[config.mk]
export PLATFORM = asap7
export DESIGN_NAME = adc_ltc2308_reader_flat
export DESIGN_NICKNAME = d
export VERILOG_FILES = /design/src/rtl/adc_pkg.sv /design/src/rtl/adc_ltc2308_reader_if.sv /design/src/rtl/adc_sck_gen.sv /design/src/rtl/adc_ltc2308_reader.sv /design/src/flat_wrapper.sv
export SDC_FILE = /design/constraint.sdc
export NUM_CORES = 1
export LEC_CHECK = 0
export BUFFER_PORTS_ARGS = -buffer_cell BUFx4_ASAP7_75t_R
export CAP_MARGIN = 20
export CELL_PAD_IN_SITES_DETAIL_PLACEMENT = 1
export CELL_PAD_IN_SITES_GLOBAL_PLACEMENT = 2
export CORE_MARGIN = 0.75
export CORE_UTILIZATION = 38
export CORNER = TC
export CTS_BUF_LIST = BUFx8_ASAP7_75t_R
export DETAILED_ROUTE_END_ITERATION = 8
export GPL_TIMING_DRIVEN = 0
export HOLD_SLACK_MARGIN = 2.0
export PLACE_DENSITY = 0.82
export SYNTH_ARGS = -nofsm -noshare
export SYNTH_HDL_FRONTEND = slang
export SYNTH_SLANG_ARGS = --single-unit
[constraint.sdc]
# times in ps, capacitances in fF
create_clock -name clk -period 300 [get_ports clk]
set_input_delay 30 -clock clk [delete_from_list [all_inputs] [get_ports clk]]
set_output_delay 30 -clock clk [all_outputs]
set_load 10 [all_outputs]
[src/rtl/adc_pkg.sv]
// Shared types and constants for the LTC2308 reader: FSM encoding, word widths
// and the 6-bit single-ended configuration word sent to the ADC.
package adc_pkg;

  typedef enum logic [2:0] {
    StIdle,
    StConvst,
    StWait,
    StShift,
    StDone
  } adc_state_e;

  localparam int unsigned ADC_BITS    = 12;
  localparam int unsigned DATA_W      = 13;
  localparam int unsigned CFG_BITS    = 6;
  localparam int unsigned SCK_PERIODS = 12;

  localparam logic SD_SINGLE    = 1'b1;
  localparam logic UNI_UNIPOLAR = 1'b1;
  localparam logic SLP_OFF      = 1'b0;

  // Field order on the wire: S/D, O/S, S1, S0, UNI, SLP.
  function automatic logic [CFG_BITS-1:0] cfg_word(input logic [2:0] ch);
    return {SD_SINGLE, ch[0], ch[2], ch[1], UNI_UNIPOLAR, SLP_OFF};
  endfunction

endpackage

[src/rtl/adc_ltc2308_reader_if.sv]
// Pin bundle between the reader (master) and the LTC2308 converter (slave).
interface adc_ltc2308_reader_if;

  logic ADC_CONVST;
  logic ADC_SCK;
  logic ADC_SDI;
  logic ADC_SDO;

  modport master (
    output ADC_CONVST,
    output ADC_SCK,
    output ADC_SDI,
    input  ADC_SDO
  );

  modport slave (
    input  ADC_CONVST,
    input  ADC_SCK,
    input  ADC_SDI,
    output ADC_SDO
  );

endinterface

[src/rtl/adc_sck_gen.sv]
// SCK generator: while enabled, emits SCK_PERIODS high-then-low periods of
// 2*CLK_DIV clk cycles with rise/fall strobes and a last-period flag.
module adc_sck_gen
  import adc_pkg::*;
#(
  parameter int unsigned CLK_DIV = 2
) (
  input  logic clk,
  input  logic rst_n,
  input  logic en,
  output logic sck,
  output logic rise,
  output logic fall,
  output logic last
);

  localparam int unsigned CntW = (CLK_DIV > 1) ? $clog2(CLK_DIV) : 1;
  localparam int unsigned PerW = $clog2(SCK_PERIODS + 1);

  logic [CntW-1:0] cnt_q, cnt_d;
  logic [PerW-1:0] per_q, per_d;
  logic            sck_q, sck_d;
  logic            tick;

  assign tick = (cnt_q == '0);

  // Strobes mark the cycle whose closing edge moves SCK, so data launched on
  // that edge is already settled for a full half-period.
  assign rise = en && tick && !sck_q && (per_q < PerW'(SCK_PERIODS));
  assign fall = en && tick && sck_q;
  // Independent of en: the FSM derives en from its next state.
  assign last = tick && !sck_q && (per_q == PerW'(SCK_PERIODS));

  always_comb begin
    cnt_d = cnt_q;
    per_d = per_q;
    sck_d = sck_q;
    if (!en) begin
      cnt_d = '0;
      per_d = '0;
      sck_d = 1'b0;
    end else if (tick) begin
      if (rise || fall) begin
        sck_d = ~sck_q;
        cnt_d = CntW'(CLK_DIV - 1);
      end
      if (fall) begin
        per_d = per_q + PerW'(1);
      end
    end else begin
      cnt_d = cnt_q - CntW'(1);
    end
  end

  always_ff @(posedge clk or negedge rst_n) begin
    if (!rst_n) begin
      cnt_q <= '0;
      per_q <= '0;
      sck_q <= 1'b0;
    end else begin
      cnt_q <= cnt_d;
      per_q <= per_d;
      sck_q <= sck_d;
    end
  end

  assign sck = sck_q;

endmodule

[src/rtl/adc_ltc2308_reader.sv]
// LTC2308 frame master: CONVST pulse, conversion wait, 12-bit SPI shift, and a
// one-frame-late result realigned with the channel it was configured for.
module adc_ltc2308_reader
  import adc_pkg::*;
#(
  parameter int unsigned CLK_DIV       = 2,
  parameter int unsigned CONVST_CYCLES = 2,
  parameter int unsigned CONV_CYCLES   = 80
) (
  input  logic              clk,
  input  logic              rst_n,
  input  logic              start,
  input  logic [2:0]        channel,
  output logic              busy,
  output logic [DATA_W-1:0] data,
  output logic [2:0]        data_ch,
  output logic              valid,
  adc_ltc2308_reader_if.master adc
);

  localparam int unsigned CntMax = (CONVST_CYCLES > CONV_CYCLES) ? CONVST_CYCLES : CONV_CYCLES;
  localparam int unsigned CntW   = $clog2(CntMax + 1);

  adc_state_e state_q, state_d;
  logic [CntW-1:0] cnt_q, cnt_d;

  logic sck, sck_rise, sck_fall, sck_last, sck_en;
  logic frame_start, done_entry;

  logic busy_q, busy_d;
  logic convst_q, convst_d;
  logic valid_q, valid_d;

  logic [2:0]          cur_ch_q, prev_ch_q;
  logic                prime_q;
  logic [ADC_BITS-1:0] shift_q;
  logic [CFG_BITS-1:0] sdi_sr_q;
  logic [DATA_W-1:0]   data_q;
  logic [2:0]          data_ch_q;

  // State register
  always_ff @(posedge clk or negedge rst_n) begin
    if (!rst_n) begin
      state_q <= StIdle;
      cnt_q   <= '0;
    end else begin
      state_q <= state_d;
      cnt_q   <= cnt_d;
    end
  end

  // Next-state logic
  always_comb begin
    state_d = state_q;
    unique case (state_q)
      StIdle:   if (start) state_d = StConvst;
      StConvst: if (cnt_q == CntW'(CONVST_CYCLES - 1)) state_d = StWait;
      StWait:   if (cnt_q == CntW'(CONV_CYCLES - 1)) state_d = StShift;
      StShift:  if (sck_last) state_d = StDone;
      StDone:   state_d = StIdle;
      default:  state_d = StIdle;
    endcase
    cnt_d = (state_d != state_q || state_q == StIdle) ? '0 : cnt_q + CntW'(1);
  end

  // Output logic: registered so every pin changes only on a clock edge
  always_comb begin
    busy_d   = (state_d != StIdle);
    convst_d = (state_d == StConvst);
    valid_d  = (state_d == StDone) && !prime_q;
  end

  always_ff @(posedge clk or negedge rst_n) begin
    if (!rst_n) begin
      busy_q   <= 1'b0;
      convst_q <= 1'b0;
      valid_q  <= 1'b0;
    end else begin
      busy_q   <= busy_d;
      convst_q <= convst_d;
      valid_q  <= valid_d;
    end
  end

  // Enabled from the next state so the first SCK rise coincides with SHIFT entry.
  assign sck_en      = (state_d == StShift);
  assign frame_start = (state_q == StIdle) && (state_d == StConvst);
  assign done_entry  = (state_d == StDone);

  adc_sck_gen #(
    .CLK_DIV (CLK_DIV)
  ) u_sck_gen (
    .clk   (clk),
    .rst_n (rst_n),
    .en    (sck_en),
    .sck   (sck),
    .rise  (sck_rise),
    .fall  (sck_fall),
    .last  (sck_last)
  );

  always_ff @(posedge clk or negedge rst_n) begin
    if (!rst_n) begin
      cur_ch_q  <= '0;
      prev_ch_q <= '0;
      prime_q   <= 1'b1;
      shift_q   <= '0;
      sdi_sr_q  <= '0;
      data_q    <= '0;
      data_ch_q <= '0;
    end else begin
      if (frame_start) begin
        cur_ch_q  <= channel;
        prev_ch_q <= cur_ch_q;
        sdi_sr_q  <= cfg_word(channel);
      end else if (sck_fall) begin
        // Zero fill drives SDI low for SCK periods 7-12.
        sdi_sr_q <= {sdi_sr_q[CFG_BITS-2:0], 1'b0};
      end
      if (sck_rise) begin
        shift_q <= {shift_q[ADC_BITS-2:0], adc.ADC_SDO};
      end
      if (done_entry) begin
        prime_q <= 1'b0;
        // The shifted result belongs to the previous frame's configuration.
        if (!prime_q) begin
          data_q    <= {1'b0, shift_q};
          data_ch_q <= prev_ch_q;
        end
      end
    end
  end

  assign busy           = busy_q;
  assign valid          = valid_q;
  assign data           = data_q;
  assign data_ch        = data_ch_q;
  assign adc.ADC_CONVST = convst_q;
  assign adc.ADC_SCK    = sck;
  assign adc.ADC_SDI    = sdi_sr_q[CFG_BITS-1];

endmodule
[src/flat_wrapper.sv]
// flat-port wrapper written by rule: the top's interface ports become plain ports
module adc_ltc2308_reader_flat import adc_pkg::*;
#(
  parameter int unsigned CLK_DIV       = 2,
  parameter int unsigned CONVST_CYCLES = 2,
  parameter int unsigned CONV_CYCLES   = 80
)
  (clk, rst_n, start, channel, busy, data, data_ch, valid, adc_ADC_CONVST, adc_ADC_SCK, adc_ADC_SDI, adc_ADC_SDO);
  adc_ltc2308_reader_if adc_i ();
  input  logic clk;
  input  logic rst_n;
  input  logic start;
  input  logic [2:0] channel;
  output logic busy;
  output logic [DATA_W-1:0] data;
  output logic [2:0] data_ch;
  output logic valid;
  output wire logic [$bits(adc_i.ADC_CONVST)-1:0] adc_ADC_CONVST;
  output wire logic [$bits(adc_i.ADC_SCK)-1:0] adc_ADC_SCK;
  output wire logic [$bits(adc_i.ADC_SDI)-1:0] adc_ADC_SDI;
  input wire logic [$bits(adc_i.ADC_SDO)-1:0] adc_ADC_SDO;
  assign adc_ADC_CONVST = adc_i.ADC_CONVST;
  assign adc_ADC_SCK = adc_i.ADC_SCK;
  assign adc_ADC_SDI = adc_i.ADC_SDI;
  assign adc_i.ADC_SDO = adc_ADC_SDO;
  adc_ltc2308_reader #(.CLK_DIV(CLK_DIV), .CONVST_CYCLES(CONVST_CYCLES), .CONV_CYCLES(CONV_CYCLES)) u_core (.clk(clk), .rst_n(rst_n), .start(start), .channel(channel), .busy(busy), .data(data), .data_ch(data_ch), .valid(valid), .adc(adc_i));
endmodule
# --- After elaboration in Yosys (flattened, before gate mapping) ---
# Index checks and enable logic that the tools add are counted.
word_totals:
  register_bits: 59
  latchBits: 0
  ram_bits: 0
  romBits: 0
  in_bits: 7
  out_inout_bits: 21
  word_cells: 70
  n_memories: 0
classes:
  addsub: 3
  n_mul: 0
  n_div: 0
  order_cmp: 1
  eq_ne: 13
  shifts: 0
  mux: 17
  bitwise: 3
  reduce_logical: 18
ops:
  columns: ["operator", "n"]
  rows:
  - ["two-way mux 3 bit", 4]
  - ["two-way mux 4 bit", 3]
  - ["two-way mux 6 bit", 2]
  - ["one-hot mux 3 bit (4 select lines)", 1]
  - ["equality test 3 x 2 -> 1 bit (second input constant)", 3]
  - ["logical AND 1 bit", 8]
  - ["adder 7 x 1 -> 7 bit (second input constant)", 1]
  - ["equality test 7 x 1 -> 1 bit (second input constant)", 1]
  - ["equality test 7 bit (second input constant)", 1]
  - ["two-way mux 7 bit", 1]
  - ["equality test 3 x 1 -> 1 bit (second input constant)", 2]
  - ["two-way mux 1 bit", 6]
  - ["AND reduction 2 bit", 3]
  - ["adder 4 x 1 -> 4 bit (second input constant)", 1]
  - ["equality test 4 bit (second input constant)", 1]
  - ["less-than comparator 4 bit (second input constant)", 1]
  - ["!= test 2 x 1 -> 1 bit (second input constant)", 2]
  - ["equality test 3 bit (second input constant)", 1]
  - ["logical NOT 3 bit", 1]
  - ["!= test 3 bit", 1]
  - ["NOT 1 bit", 3]
  - ["nonzero test 3 bit", 1]
  - ["logical NOT 1 bit", 2]
  - ["logical OR 1 bit", 2]
  - ["3 further kinds", 3]

# --- Depth between registers and ports, before layout ---
# Gate-level depths: netlist (run 1).
logic_depth:
  word_depth: 13
  ltp_mapped: 7
  depth_no_buf: 5

# --- Modules after synthesis ---
# From an unflattened synthesis (run 1), not the netlist that was laid out.
hier_totals:
  hier_cells: 260
  hier_area_um2: 39.439
modules_own_cells:
  columns: ["module", "n_inst", "cells_each", "area_per_inst_um2", "seq_area_each_um2"]
  rows:
  - ["adc_ltc2308_reader", 1, 224, 34.278, 19.712]
  - ["adc_sck_gen", 1, 36, 5.161, 2.274]

# --- Least setup slack after synthesis (run 1) ---
# Ideal clock, no wire load.
synth_timing:
  path_kind: "register -> register"
  from: "reg u_core.cnt_q[0]"
  to: "reg u_core.u_sck_gen.per_q[2]"
  setup_ps: 18.9
  t_arrival_ps: 285.6
  required_time_ps: 281.1
  setup_slack_ps: -4.5
  path_stages_with_launch: 7
  path_buffers: 1
  period_less_slack_ps: 304.5
  cell_sequence: "DFFASRHQNx1 OR4x1 OR5x1 BUFx6f AO21x2 XOR2x2 AND2x2"
synth_via:
  elab_chain_len: 8
  elab_cells_between_ends: 12
  classes_between: "eq/ne: 5; mux: 4; reduce/logical: 3"
synth_lines:
  columns: ["element", "line_no", "rtl"]
  rows:
  - ["start, declared", "adc_ltc2308_reader.sv:25", "logic [CntW-1:0] cnt_q, cnt_d;"]
  - ["start signal, assigned", "adc_ltc2308_reader.sv:48", "cnt_q <= cnt_d;"]
  - ["equality test 7 bit / equality test 7 x 1 -> 1 bit (equally long branches)", "adc_ltc2308_reader.sv:58, adc_ltc2308_reader.sv:57", null]
  - ["two-way mux 3 bit (on tied branches)", "adc_ltc2308_reader.sv:58, adc_ltc2308_reader.sv:57", null]
  - ["one-hot mux 3 bit (4 select lines) *", "adc_ltc2308_reader.sv:55", "unique case (state_q)"]
  - ["equality test 3 x 2 -> 1 bit *", "adc_ltc2308_reader.sv:86", "assign sck_en = (state_d == StShift);"]
  - ["logical AND 1 bit (2 in series)", "adc_sck_gen.sv:30", "assign fall = en && tick && sck_q;"]
  - ["!= test 2 x 1 -> 1 bit (no line)", null, null]
  - ["AND reduction 2 bit (no line)", null, null]
  - ["end signal, assigned", "adc_sck_gen.sv:62", "per_q <= per_d;"]
  - ["end, declared", "adc_sck_gen.sv:21", "logic [PerW-1:0] per_q, per_d;"]
# Every way passes the cells marked *; elsewhere a longest branch is shown, timed or not.
# A chain may end at the register's enable or synchronous reset.

# --- Worst setup path in the final report (run 1) ---
layout_timing:
  from: "reg u_core.cnt_q[3]"
  to: "reg u_core.u_sck_gen.per_q[2]"
# Same word-level chain as after synthesis.

==> results of run 1 <==
## final timing paths
path,to,slack [ps]
worst max-delay path,u_core.u_sck_gen.per_q[2],8
worst min-delay path,u_core.data_ch[0],0.8
worst max register to register,u_core.u_sck_gen.per_q[2],8
worst min register to register,u_core.data[0],57
max in group asynchronous,u_core.prime_q,231
min in group clk,u_core.cur_ch_q[0],7
## cells by family after synthesis
logic type | Yosys count
XOR/XNOR | 4
AO/OA/AOI/OAI | 63
buffers and inverters | 48
other | 2
AND/OR/NAND/NOR | 69
flip-flops | 58
## layout make-up
| type | instances | area (um^2) |
|---|---|---|
| fillers | 663 | 51.39 |
| clock buffers | 12 | 2.100 |
| well taps | 74 | 2.158 |
| multi-input cells | 136 | 13.91 |
| plain buffers | 12 | 1.196 |
| clock inverters | 3 | 0.1750 |
| tie cells | 59 | 2.581 |
| flip-flops and latches | 58 | 21.99 |
| inverters | 36 | 1.575 |
| repair buffers | 33 | 3.266 |
## per-stage QoR
stage          utilization (%)  setup WS, ps
2_1_floorplan                -        -1.691
3_3_place_gp             45.71        -20.37
3_5_place_dp             45.71        -21.27
4_1_cts                  48.42         1.089
5_1_grt                  48.78       -0.1957
6_report                 48.78         7.818
## worst reg2reg max path: cells and delay by family, from the launching register on
kind            cells  stage delay [ps]
flops               1               64
buf+inv             1               24
compound gates      1               29
simple gates        3              123
xor+xnor            1               34
## sequential cells by signal, indices dropped and copies added (netlist names)
name / cells
u_core.valid: 1
u_core.cnt_q: 7
u_core.adc.ADC_CONVST: 1
u_core.cur_ch_q: 3
u_core.u_sck_gen.per_q: 4
u_core.data: 12
u_core.u_sck_gen.cnt_q: 1
u_core.prev_ch_q: 3
u_core.prime_q: 1
u_core.busy: 1
u_core.data_ch: 3
u_core.shift_q: 12
u_core.u_sck_gen.sck: 1
u_core.sdi_sr_q: 5
u_core.state_q: 3
## cell usage in the layout, fill, tap and decap left out, types with 5 or more instances in the layout
cell and count:
AND4x1 8, BUFx3 9, OR3x1 5, AO21x1 15, INVx1 37, BUFx8 12
AND3x1 18, OA21x2 11, AOI21x1 26, DFFASRHQNx1 58, AND2x2 13, BUFx4 26
NAND2x1 11, NOR2x1 7, TIEHIx1 58, BUFx2 6
## metal layers
metal,global-route usage (%),share of wire [%],vias up
M6,0,0,0
M5,2.840,3.6,0
M1,-,-,947
M3,12.05,49,77
M4,2.499,5.8,26
M2,14.09,41,1401
M7,0,0,-
## power by group through the flow
stage	clock network [uW]	registers, uW	logic (uW)
5_1_grt	233	333	296
2_1_floorplan	0	330	227
6_report	222	328	279
3_3_place_gp	0	338	260
3_5_place_dp	0	339	264
4_1_cts	224	329	278
## timing repair
| action | 4_1_cts | 5_1_grt |
|---|---|---|
| setup endpoints to repair | 30 | 25 |
| gates resized for setup | 2 | 3 |
| setup buffers | 4 | 3 |
| pin swaps | 1 | 1 |
==> key figures, run 1 <==
Pwr
  – Pint: 543.0 uW
  – Logic pwr share: 33.7%
  – Pwr Total: 829.0 uW
  – Max IR drop VDD: 5.077 mV
  – Fraction of power consumed by sequential logic: 39.5%
  – Clk pwr share: 26.7%
  – Power density cells: 16940 nW/um^2
  – Pleak: 0.03770 uW
  – Switching power: 286.0 uW
  – Switching share of total power: 34.50%

Synthesis
  – Synth async-reset ratio: 100.0%
  – Primary FF master, synth: DFFASRHQNx1
  – Post-synthesis xor/xnor area fraction: 1.664%
  – Leading area contributor after synthesis: DFFASRHQNx1
  – Compound-Gate Fraction of Synth Area: 17.84%
  – Syn Area/Cell: 0.1580 um^2
  – Simple-gate share of the synthesized area: 16.41%
  – Post-synthesis sequential area ratio: 57.01%
  – Syn Inst Count: 244
  – Area contributors post-synth: DFFASRHQNx1, AOI21x1, AND3x1
  – Most common cell in the netlist: DFFASRHQNx1
  – Largest family of logic cells by synthesized area: compound AO/OA/AOI/OAI gates
  – Proportion of netlist area held by the largest area contributor: 57.01%
  – Synth Cell Area: 38.56 um^2
  – Post-synth cell types: 27
  – Area share of fa/ha/maj cells after synthesis: 0%
  – Synthesis-stage register bit count: 58
  – Synth warn: 1
  – Commonest cells post-synth: DFFASRHQNx1, INVx1, AOI21x1

Route
  – WL M2: 263 um
  – Iteration-0 DRC Markers: 47
  – Final antenna-violating net count: 0
  – TritonRoute pass-1 iters: 2
  – Via density: 5.794
  – Residual DRC: 0
  – M3 routed WL: 312 um
  – M4 wire length: 37 um
  – Vias: 2451
  – WL/cell: 1.504 um
  – Routed WL: 636 um

Clock tree
  – CTS tree: done
  – Clock root buffer: BUFx8
  – Skew-Pair Late Insertion Delay: 52 ps
  – CTS Buffer Depth: 2
  – Num CTS Buffers: 9
  – Hold buffer count at CTS: 0
  – Htree depth: 3
  – Clock sink count: 58
  – Clock slew at reported path FFs: 14 ps

Global route
  – GRT Total Usage: 6.357%
  – Largest net degree at the start of global routing: 59
  – First-pass GRT wire length: 1094 um
  – Remaining Overflow, GRT: 0
  – Vias in the first global route: 2405

Timing
  – Worst-Margin Slew: 140.8 ps
  – Hold WS: 0.8340 ps
  – Final setup TNS: 0 ps
  – Max Clock Skew: 3.148 ps
  – Final Setup Violations: 0
  – Final period util: 97.39%
  – Hold Vio Cnt, Final: 0
  – Fmax: 3423 MHz
  – Post-route minimum period: 292.2 ps
  – Worst slew margin: 56.01%
  – Slew Viols, Final: 0

Worst setup path
  – Crit path DAT: 326 ps
  – CP Class: reg2reg
  – Worst stage delay on the critical path: 64 ps
  – Startpoint Class: register
  – Slowest-stage cell, CP: DFFASRHQNx1
  – CP Capture Type: register
  – Crit path depth: 6
  – Worst Setup SP: u_core.cnt_q[3]
  – CP Max Fanout: 7
  – Worst flop-to-flop path startpoint: u_core.cnt_q[3]
  – Worst Path Buf+Inv: 1
  – Crit-path cells: OR4x1 > OR5x1 > BUFx6f > AO21x2 > XOR2x2 > AND2x2
  – Delay-heaviest family, CP: simple AND/OR/NAND/NOR gates
  – Critical Path RT: 333 ps
  – Cell count of the worst reg-to-reg path: 6

Place
  – PortBufs: 26
  – Placer Congestion: 0.5149
  – Placed Cells: 401
  – Detail Placement HPWL: 448.7 um
  – Placed Area: 45.87 um^2

Layout
  – Final instance area: 48.95 um^2
  – Share of cells above drive strength 1: 26.93%
  – Final #Nets: 352
  – Layout area overhead: 26.92%
  – Post-Layout Cell Count: 423
  – Diodes inserted: 0

Die
  – Die ar.: 133.9 um^2
  – Initial Utilization: 38.43%
  – Die width: 11.57 um
  – IO Pins: 28
  – Core area: 100.3 um^2
  – Height of the die: 11.57 um
  – Row count: 37

Run status
  – Outcome: finished clean

Run
  – Max Cap Violations: 0

Worst hold path
  – HP Class: in2async
Note: power is estimated with default switching activity, not from simulation.
==> run 2: changes to the inputs <==
--- a/config.mk
+++ b/config.mk
@@ -16,7 +16,7 @@
 export DETAILED_ROUTE_END_ITERATION = 8
 export GPL_TIMING_DRIVEN = 0
 export HOLD_SLACK_MARGIN = 2.0
-export PLACE_DENSITY = 0.82
+export PLACE_DENSITY = 0.89
 export SYNTH_ARGS = -nofsm -noshare
 export SYNTH_HDL_FRONTEND = slang
 export SYNTH_SLANG_ARGS = --single-unit
==> key figures, run 2 (synthesized netlist as in run 1, its figures left out) <==
Run status
  – Outcome: finished clean (unchanged)

Route
  – Iteration-0 DRC Markers: 63 (was 47)
  – Routed WL: 629 um (was 636 um)
  – WL M2: 236 um (was 263 um)
  – Vias: 2438 (was 2451)
  – WL/cell: 1.487 um (was 1.504 um)
  – M4 wire length: 40 um (was 37 um)
  – Top routing layer used: M5 (unchanged)
  – Via density: 5.764 (was 5.794)
  – TritonRoute pass-1 iters: 3 (was 2)
  – Final antenna-violating net count: 0 (unchanged)
  – Residual DRC: 0 (unchanged)
  – M3 routed WL: 334 um (was 312 um)

Pwr
  – Logic pwr share: 34.1% (was 33.7%)
  – Fraction of power consumed by sequential logic: 40.1% (was 39.5%)
  – Pleak: 0.03690 uW (was 0.03770 uW)
  – Pwr Total: 818.8 uW (was 829.0 uW)
  – Switching power: 285.7 uW (was 286.0 uW)
  – Clk pwr share: 25.8% (was 26.7%)
  – Max IR drop VDD: 5.375 mV (was 5.077 mV)
  – Switching share of total power: 34.90% (was 34.50%)
  – Pint: 533.0 uW (was 543.0 uW)
  – Power density cells: 16830 nW/um^2 (was 16940 nW/um^2)

Worst setup path
  – Crit-path cells: OR4x1 > OR5x1 > BUFx6f > AO21x2 > XOR2x2 > AND2x2 (unchanged)
  – CP Max Fanout: 7 (unchanged)
  – Critical Path RT: 334 ps (was 333 ps)
  – Crit path DAT: 331 ps (was 326 ps)
  – Slowest-stage cell, CP: DFFASRHQNx1 (unchanged)
  – Worst stage delay on the critical path: 64 ps (about the same)
  – CP Capture Type: register (unchanged)
  – CP Class: reg2reg (unchanged)
  – Startpoint Class: register (unchanged)

Die
  – Die width: 11.57 um (unchanged)
  – Row count: 37 (unchanged)
  – Die ar.: 133.9 um^2 (unchanged)
  – Height of the die: 11.57 um (unchanged)
  – Core area: 100.3 um^2 (unchanged)
  – IO Pins: 28 (unchanged)
  – Initial Utilization: 38.43% (unchanged)

Clock tree
  – CTS tree: done (unchanged)
  – Htree depth: 3 (unchanged)
  – Hold buffer count at CTS: 0 (unchanged)
  – CTS Buffer Depth: 2 (unchanged)
  – Clock sink count: 58 (unchanged)
  – Clock slew at reported path FFs: 14 ps (about the same)
  – Skew-Pair Late Insertion Delay: 52 ps (about the same)
  – Num CTS Buffers: 9 (unchanged)
  – Clock root buffer: BUFx8 (unchanged)

Place
  – Placer Congestion: 0.5152 (was 0.5149)
  – Detail Placement HPWL: 453.9 um (was 448.7 um)
  – Placed Area: 45.87 um^2 (unchanged)
  – PortBufs: 26 (unchanged)
  – Post-placement setup slack: -20.37 ps (was -21.27 ps)

Timing
  – Final setup TNS: 0 ps (unchanged)
  – Post-route minimum period: 297.5 ps (was 292.2 ps)
  – Worst slew margin: 57.66% (was 56.01%)
  – Slew Viols, Final: 0 (unchanged)
  – Final critical-path setup slack: 2.544 ps (was 7.818 ps)
  – Hold Vio Cnt, Final: 0 (unchanged)
  – RSZ-0062 raised after global routing: yes
  – Max Clock Skew: 3.588 ps (was 3.148 ps)
  – Worst-Margin Slew: 135.5 ps (was 140.8 ps)
  – Final period util: 99.15% (was 97.39%)
  – Final Setup Violations: 0 (unchanged)
  – Fmax: 3362 MHz (was 3423 MHz)

Layout
  – Layout area overhead: 26.16% (was 26.92%)
  – Final #Nets: 351 (was 352)
  – Most frequent cells in the layout: DFFASRHQNx1, TIEHIx1, INVx1 (unchanged)
  – Final instance area: 48.65 um^2 (was 48.95 um^2)
  – Diodes inserted: 0 (unchanged)
  – Share of cells above drive strength 1: 26.36% (was 26.93%)
  – Final Util: 48.49% (was 48.78%)

Run
  – Max Cap Violations: 0 (unchanged)

Global route
  – First-pass GRT wire length: 1094 um (unchanged)
  – GRT Total Usage: 6.379% (was 6.357%)
  – Remaining Overflow, GRT: 0 (unchanged)
  – Largest net degree at the start of global routing: 59 (unchanged)
  – Vias in the first global route: 2457 (was 2405)

Worst hold path
  – HP Class: in2async (unchanged)
run 2: changes by cell type in the layout (fill, tap and decap cells not counted):
| cell | previous run | this run |
|---|---|---|
| BUFx6f | 4 | 2 |
| BUFx3 | 9 | 10 |
| BUFx8 | 12 | 11 |
| INVx1 | 37 | 39 |
run 2: metrics by stage:
stage	hold slack [ps]	instances
4_1_cts	6.016	421
3_3_place_gp	57.99	401
6_report	4.274	423
2_1_floorplan	3.332	301
5_1_grt	3.478	423
3_5_place_dp	58.45	401
run 2: routing by layer:
metal  vias to the layer above  track usage (%)
M6                           0                0
M1                         946                -
M3                          82            13.36
M4                          28            2.469
M7                           -                0
M5                           0            2.315
M2                        1382            13.12
run 2: cell type report:
type / instances / area, um^2
fill: 673 / 51.69
sequential: 58 / 21.99
multi-input combinational: 136 / 13.91
timing repair buffer: 33 / 3.266
tie: 59 / 2.581
tap: 74 / 2.158
clock buffer: 11 / 1.925
inverter: 36 / 1.575
buffer: 11 / 0.9914
clock inverter: 5 / 0.2624
run 2: final timing paths:
kind | from | end | slack, ps | cells after the start
worst max-delay path | u_core.cnt_q[3] | u_core.u_sck_gen.per_q[2] | 3 | 6
worst min-delay path | rst_n | u_core.data_ch[0] | 4 | 1
worst max register to register | u_core.cnt_q[3] | u_core.u_sck_gen.per_q[2] | 3 | 6
worst min register to register | u_core.data[3] | u_core.data[3] | 57 | 1
max in group asynchronous | rst_n | u_core.prime_q | 233 | 1
min in group clk | adc_ADC_SDO | u_core.shift_q[0] | 7 | 2
run 2: worst max-delay path, delay by kind of cell (launching register included):
kind                   cells  cell delay (ps)
buffers and inverters      1               24
AO/OA/AOI/OAI              1               29
flip-flops                 1               64
AND/OR/NAND/NOR            3              127
XOR/XNOR                   1               34
run 2: what timing repair did:
action                                  4_1_cts  5_1_grt
endpoints found under the setup margin       30       25
pin swaps                                     1        1
setup buffers                                 4        3
gates resized for setup                       2        1
hold endpoints to repair                      0        0
run 2: power by group through the flow:
stage / Clock (uW) / Combinational, uW / Sequential [uW]
finish: 211 / 280 / 328
global route: 223 / 295 / 333
CTS: 215 / 278 / 328
detailed placement: 0 / 263 / 339
global placement: 0 / 260 / 337
floorplan: 0 / 227 / 330
==> run 3: changes to the inputs <==
--- a/config.mk
+++ b/config.mk
@@ -10,13 +10,13 @@
 export CELL_PAD_IN_SITES_DETAIL_PLACEMENT = 1
 export CELL_PAD_IN_SITES_GLOBAL_PLACEMENT = 2
 export CORE_MARGIN = 0.75
-export CORE_UTILIZATION = 38
+export CORE_UTILIZATION = 40
 export CORNER = TC
 export CTS_BUF_LIST = BUFx8_ASAP7_75t_R
 export DETAILED_ROUTE_END_ITERATION = 8
 export GPL_TIMING_DRIVEN = 0
 export HOLD_SLACK_MARGIN = 2.0
-export PLACE_DENSITY = 0.89
+export PLACE_DENSITY = 0.9
 export SYNTH_ARGS = -nofsm -noshare
 export SYNTH_HDL_FRONTEND = slang
 export SYNTH_SLANG_ARGS = --single-unit
==> constraint.sdc (replaced) <==
# times in ps, capacitances in fF
create_clock -name clk -period 356 [get_ports clk]
set_input_delay 35.6 -clock clk [delete_from_list [all_inputs] [get_ports clk]]
set_output_delay 35.6 -clock clk [all_outputs]
set_load 10 [all_outputs]
==> key figures, run 3 (synthesized netlist as in run 1, its figures left out) <==
Run status
  – Outcome: finished clean (unchanged)

Worst setup path
  – Crit path DAT: 357 ps (was 331 ps)
  – Critical Path RT: 390 ps (was 334 ps)
  – Startpoint Class: register (unchanged)
  – CP Class: reg2reg (unchanged)
  – CP Capture Type: register (unchanged)
  – CP Max Fanout: 7 (unchanged)
  – Worst R2R Setup Slack: 33 ps (was 3 ps)

Timing
  – RSZ-0062 raised after global routing: no (was yes)
  – Worst slew margin: 57.17% (was 57.66%)
  – Fmax: 3094 MHz (was 3362 MHz)
  – Post-route minimum period: 323.2 ps (was 297.5 ps)
  – Final setup TNS: 0 ps (unchanged)
  – Final Setup Violations: 0 (unchanged)
  – Hold Vio Cnt, Final: 0 (unchanged)
  – Max Clock Skew: 2.504 ps (was 3.588 ps)
  – Worst-Margin Slew: 137.1 ps (was 135.5 ps)
  – Final critical-path setup slack: 32.79 ps (was 2.544 ps)
  – Final period util: 90.79% (was 99.15%)
  – Slew Viols, Final: 0 (unchanged)

Route
  – WL M2: 249 um (was 236 um)
  – M3 routed WL: 339 um (was 334 um)
  – Residual DRC: 0 (unchanged)
  – Via density: 5.843 (was 5.764)
  – Vias: 2425 (was 2438)
  – Final antenna-violating net count: 0 (unchanged)
  – TritonRoute pass-1 iters: 3 (unchanged)
  – Iteration-0 DRC Markers: 60 (was 63)
  – Routed WL: 655 um (was 629 um)
  – WL/cell: 1.578 um (was 1.487 um)
  – M4 wire length: 42 um (was 40 um)

Pwr
  – Power density cells: 14200 nW/um^2 (was 16830 nW/um^2)
  – Switching power: 246.5 uW (was 285.7 uW)
  – Fraction of power consumed by sequential logic: 41.5% (was 40.1%)
  – Logic pwr share: 32.8% (was 34.1%)
  – Max IR drop VDD: 3.438 mV (was 5.375 mV)
  – Switching share of total power: 36.20% (was 34.90%)
  – Clk pwr share: 25.7% (was 25.8%)
  – Pwr Total: 681.1 uW (was 818.8 uW)
  – Pint: 434.5 uW (was 533.0 uW)
  – Pleak: 0.03571 uW (was 0.03690 uW)

Die
  – Initial Utilization: 40.59% (was 38.43%)
  – Die ar.: 128.1 um^2 (was 133.9 um^2)
  – Height of the die: 11.32 um (was 11.57 um)
  – Row count: 36 (was 37)
  – IO Pins: 28 (unchanged)
  – Core area: 95.00 um^2 (was 100.3 um^2)
  – Die width: 11.32 um (was 11.57 um)

Global route
  – GRT Total Usage: 7.028% (was 6.379%)
  – Vias in the first global route: 2454 (was 2457)
  – Remaining Overflow, GRT: 0 (unchanged)
  – Largest net degree at the start of global routing: 59 (unchanged)
  – First-pass GRT wire length: 1131 um (was 1094 um)

Clock tree
  – Htree depth: 3 (unchanged)
  – Clock sink count: 58 (unchanged)
  – Post-CTS Setup Bufs: 0 (was 4)
  – Num CTS Buffers: 9 (unchanged)
  – Clock slew at reported path FFs: 14 ps (about the same)
  – CTS Buffer Depth: 2 (unchanged)
  – Clock root buffer: BUFx8 (unchanged)
  – Hold buffer count at CTS: 0 (unchanged)
  – Post-cts sizing count: 0 (was 2)
  – CTS tree: done (unchanged)
  – Skew-Pair Late Insertion Delay: 52 ps (about the same)

Layout
  – Layout area overhead: 24.35% (was 26.16%)
  – Final instance area: 47.95 um^2 (was 48.65 um^2)
  – Diodes inserted: 0 (unchanged)
  – Reg area: 21.99 um^2 (unchanged)
  – Final #Nets: 345 (was 351)
  – Filler cells: 630 (was 673)
  – Most frequent cells in the layout: DFFASRHQNx1, TIEHIx1, INVx1 (unchanged)
  – Footprint of the multi-input gates: 13.85 um^2 (was 13.91 um^2)
  – Share of cells above drive strength 1: 25.36% (was 26.36%)

Run
  – Max Cap Violations: 0 (unchanged)

Place
  – PortBufs: 26 (unchanged)
  – Placed Area: 45.81 um^2 (was 45.87 um^2)
  – Placer Congestion: 0.5205 (was 0.5152)
  – Post-placement setup slack: 36.32 ps (was -20.37 ps)
  – Detail Placement HPWL: 475.8 um (was 453.9 um)

Worst hold path
  – HP Class: in2async (unchanged)
## run 3: cell count changes in the layout (fill, tap and decap cells not counted), moves of 2 or more
cell and delta:
INVx4 +2, BUFx3 -7, INVx2 +2, INVx1 -2
## run 3: layout make-up
type                    count  share of cell area (%)
flip-flops and latches     58                   45.85
repair buffers             26                   5.534
plain buffers              12                   2.220
tie cells                  59                   5.382
inverters                  36                   3.284
clock inverters             6                  0.8209
well taps                  72                   4.378
clock buffers              10                   3.649
multi-input cells         136                   28.88
## run 3: routing by layer
layer | part of all wire [%] | GRT usage (%)
M2 | 38 | 14.96
M3 | 52 | 14.50
M4 | 6.4 | 2.122
M5 | 3.5 | 2.902
M6 | 0 | 0
M7 | 0 | 0
## run 3: path summary, 6_finish.rpt
check / from / to / cells after the start
max: u_core.cnt_q[0] / u_core.u_sck_gen.per_q[2] / 6
min: rst_n / u_core.data_ch[2] / 1
max reg2reg: u_core.cnt_q[0] / u_core.u_sck_gen.per_q[2] / 6
min in group clk: adc_ADC_SDO / u_core.shift_q[0] / 2
min reg2reg: u_core.data[8] / u_core.data[8] / 1
max in group asynchronous: rst_n / u_core.prime_q / 1
## run 3: power by group through the flow
stage,combinational [uW],clock [uW],sequential (uW)
6_report,224,175,283
5_1_grt,236,185,287
4_1_cts,225,178,283
3_5_place_dp,224,0,286
3_3_place_gp,219,0,284
2_1_floorplan,191,0,278
## run 3: metrics by stage
step	util, %	std cells	hold WS, ps
after floorplan	-	301	8.932
after global placement	48.22	399	58.07
after detailed placement	48.22	399	58.46
after CTS	50.48	415	11.29
after global routing	50.48	415	9.628
final	50.48	415	8.801
## run 3: critical path, cell delays in order, from the launching register on
cell	delay (ps)
DFFASRHQNx1	79
OR4x1	61
OR5x1	55
BUFx6f	24
AO21x2	29
XOR2x2	35
AND2x2	20
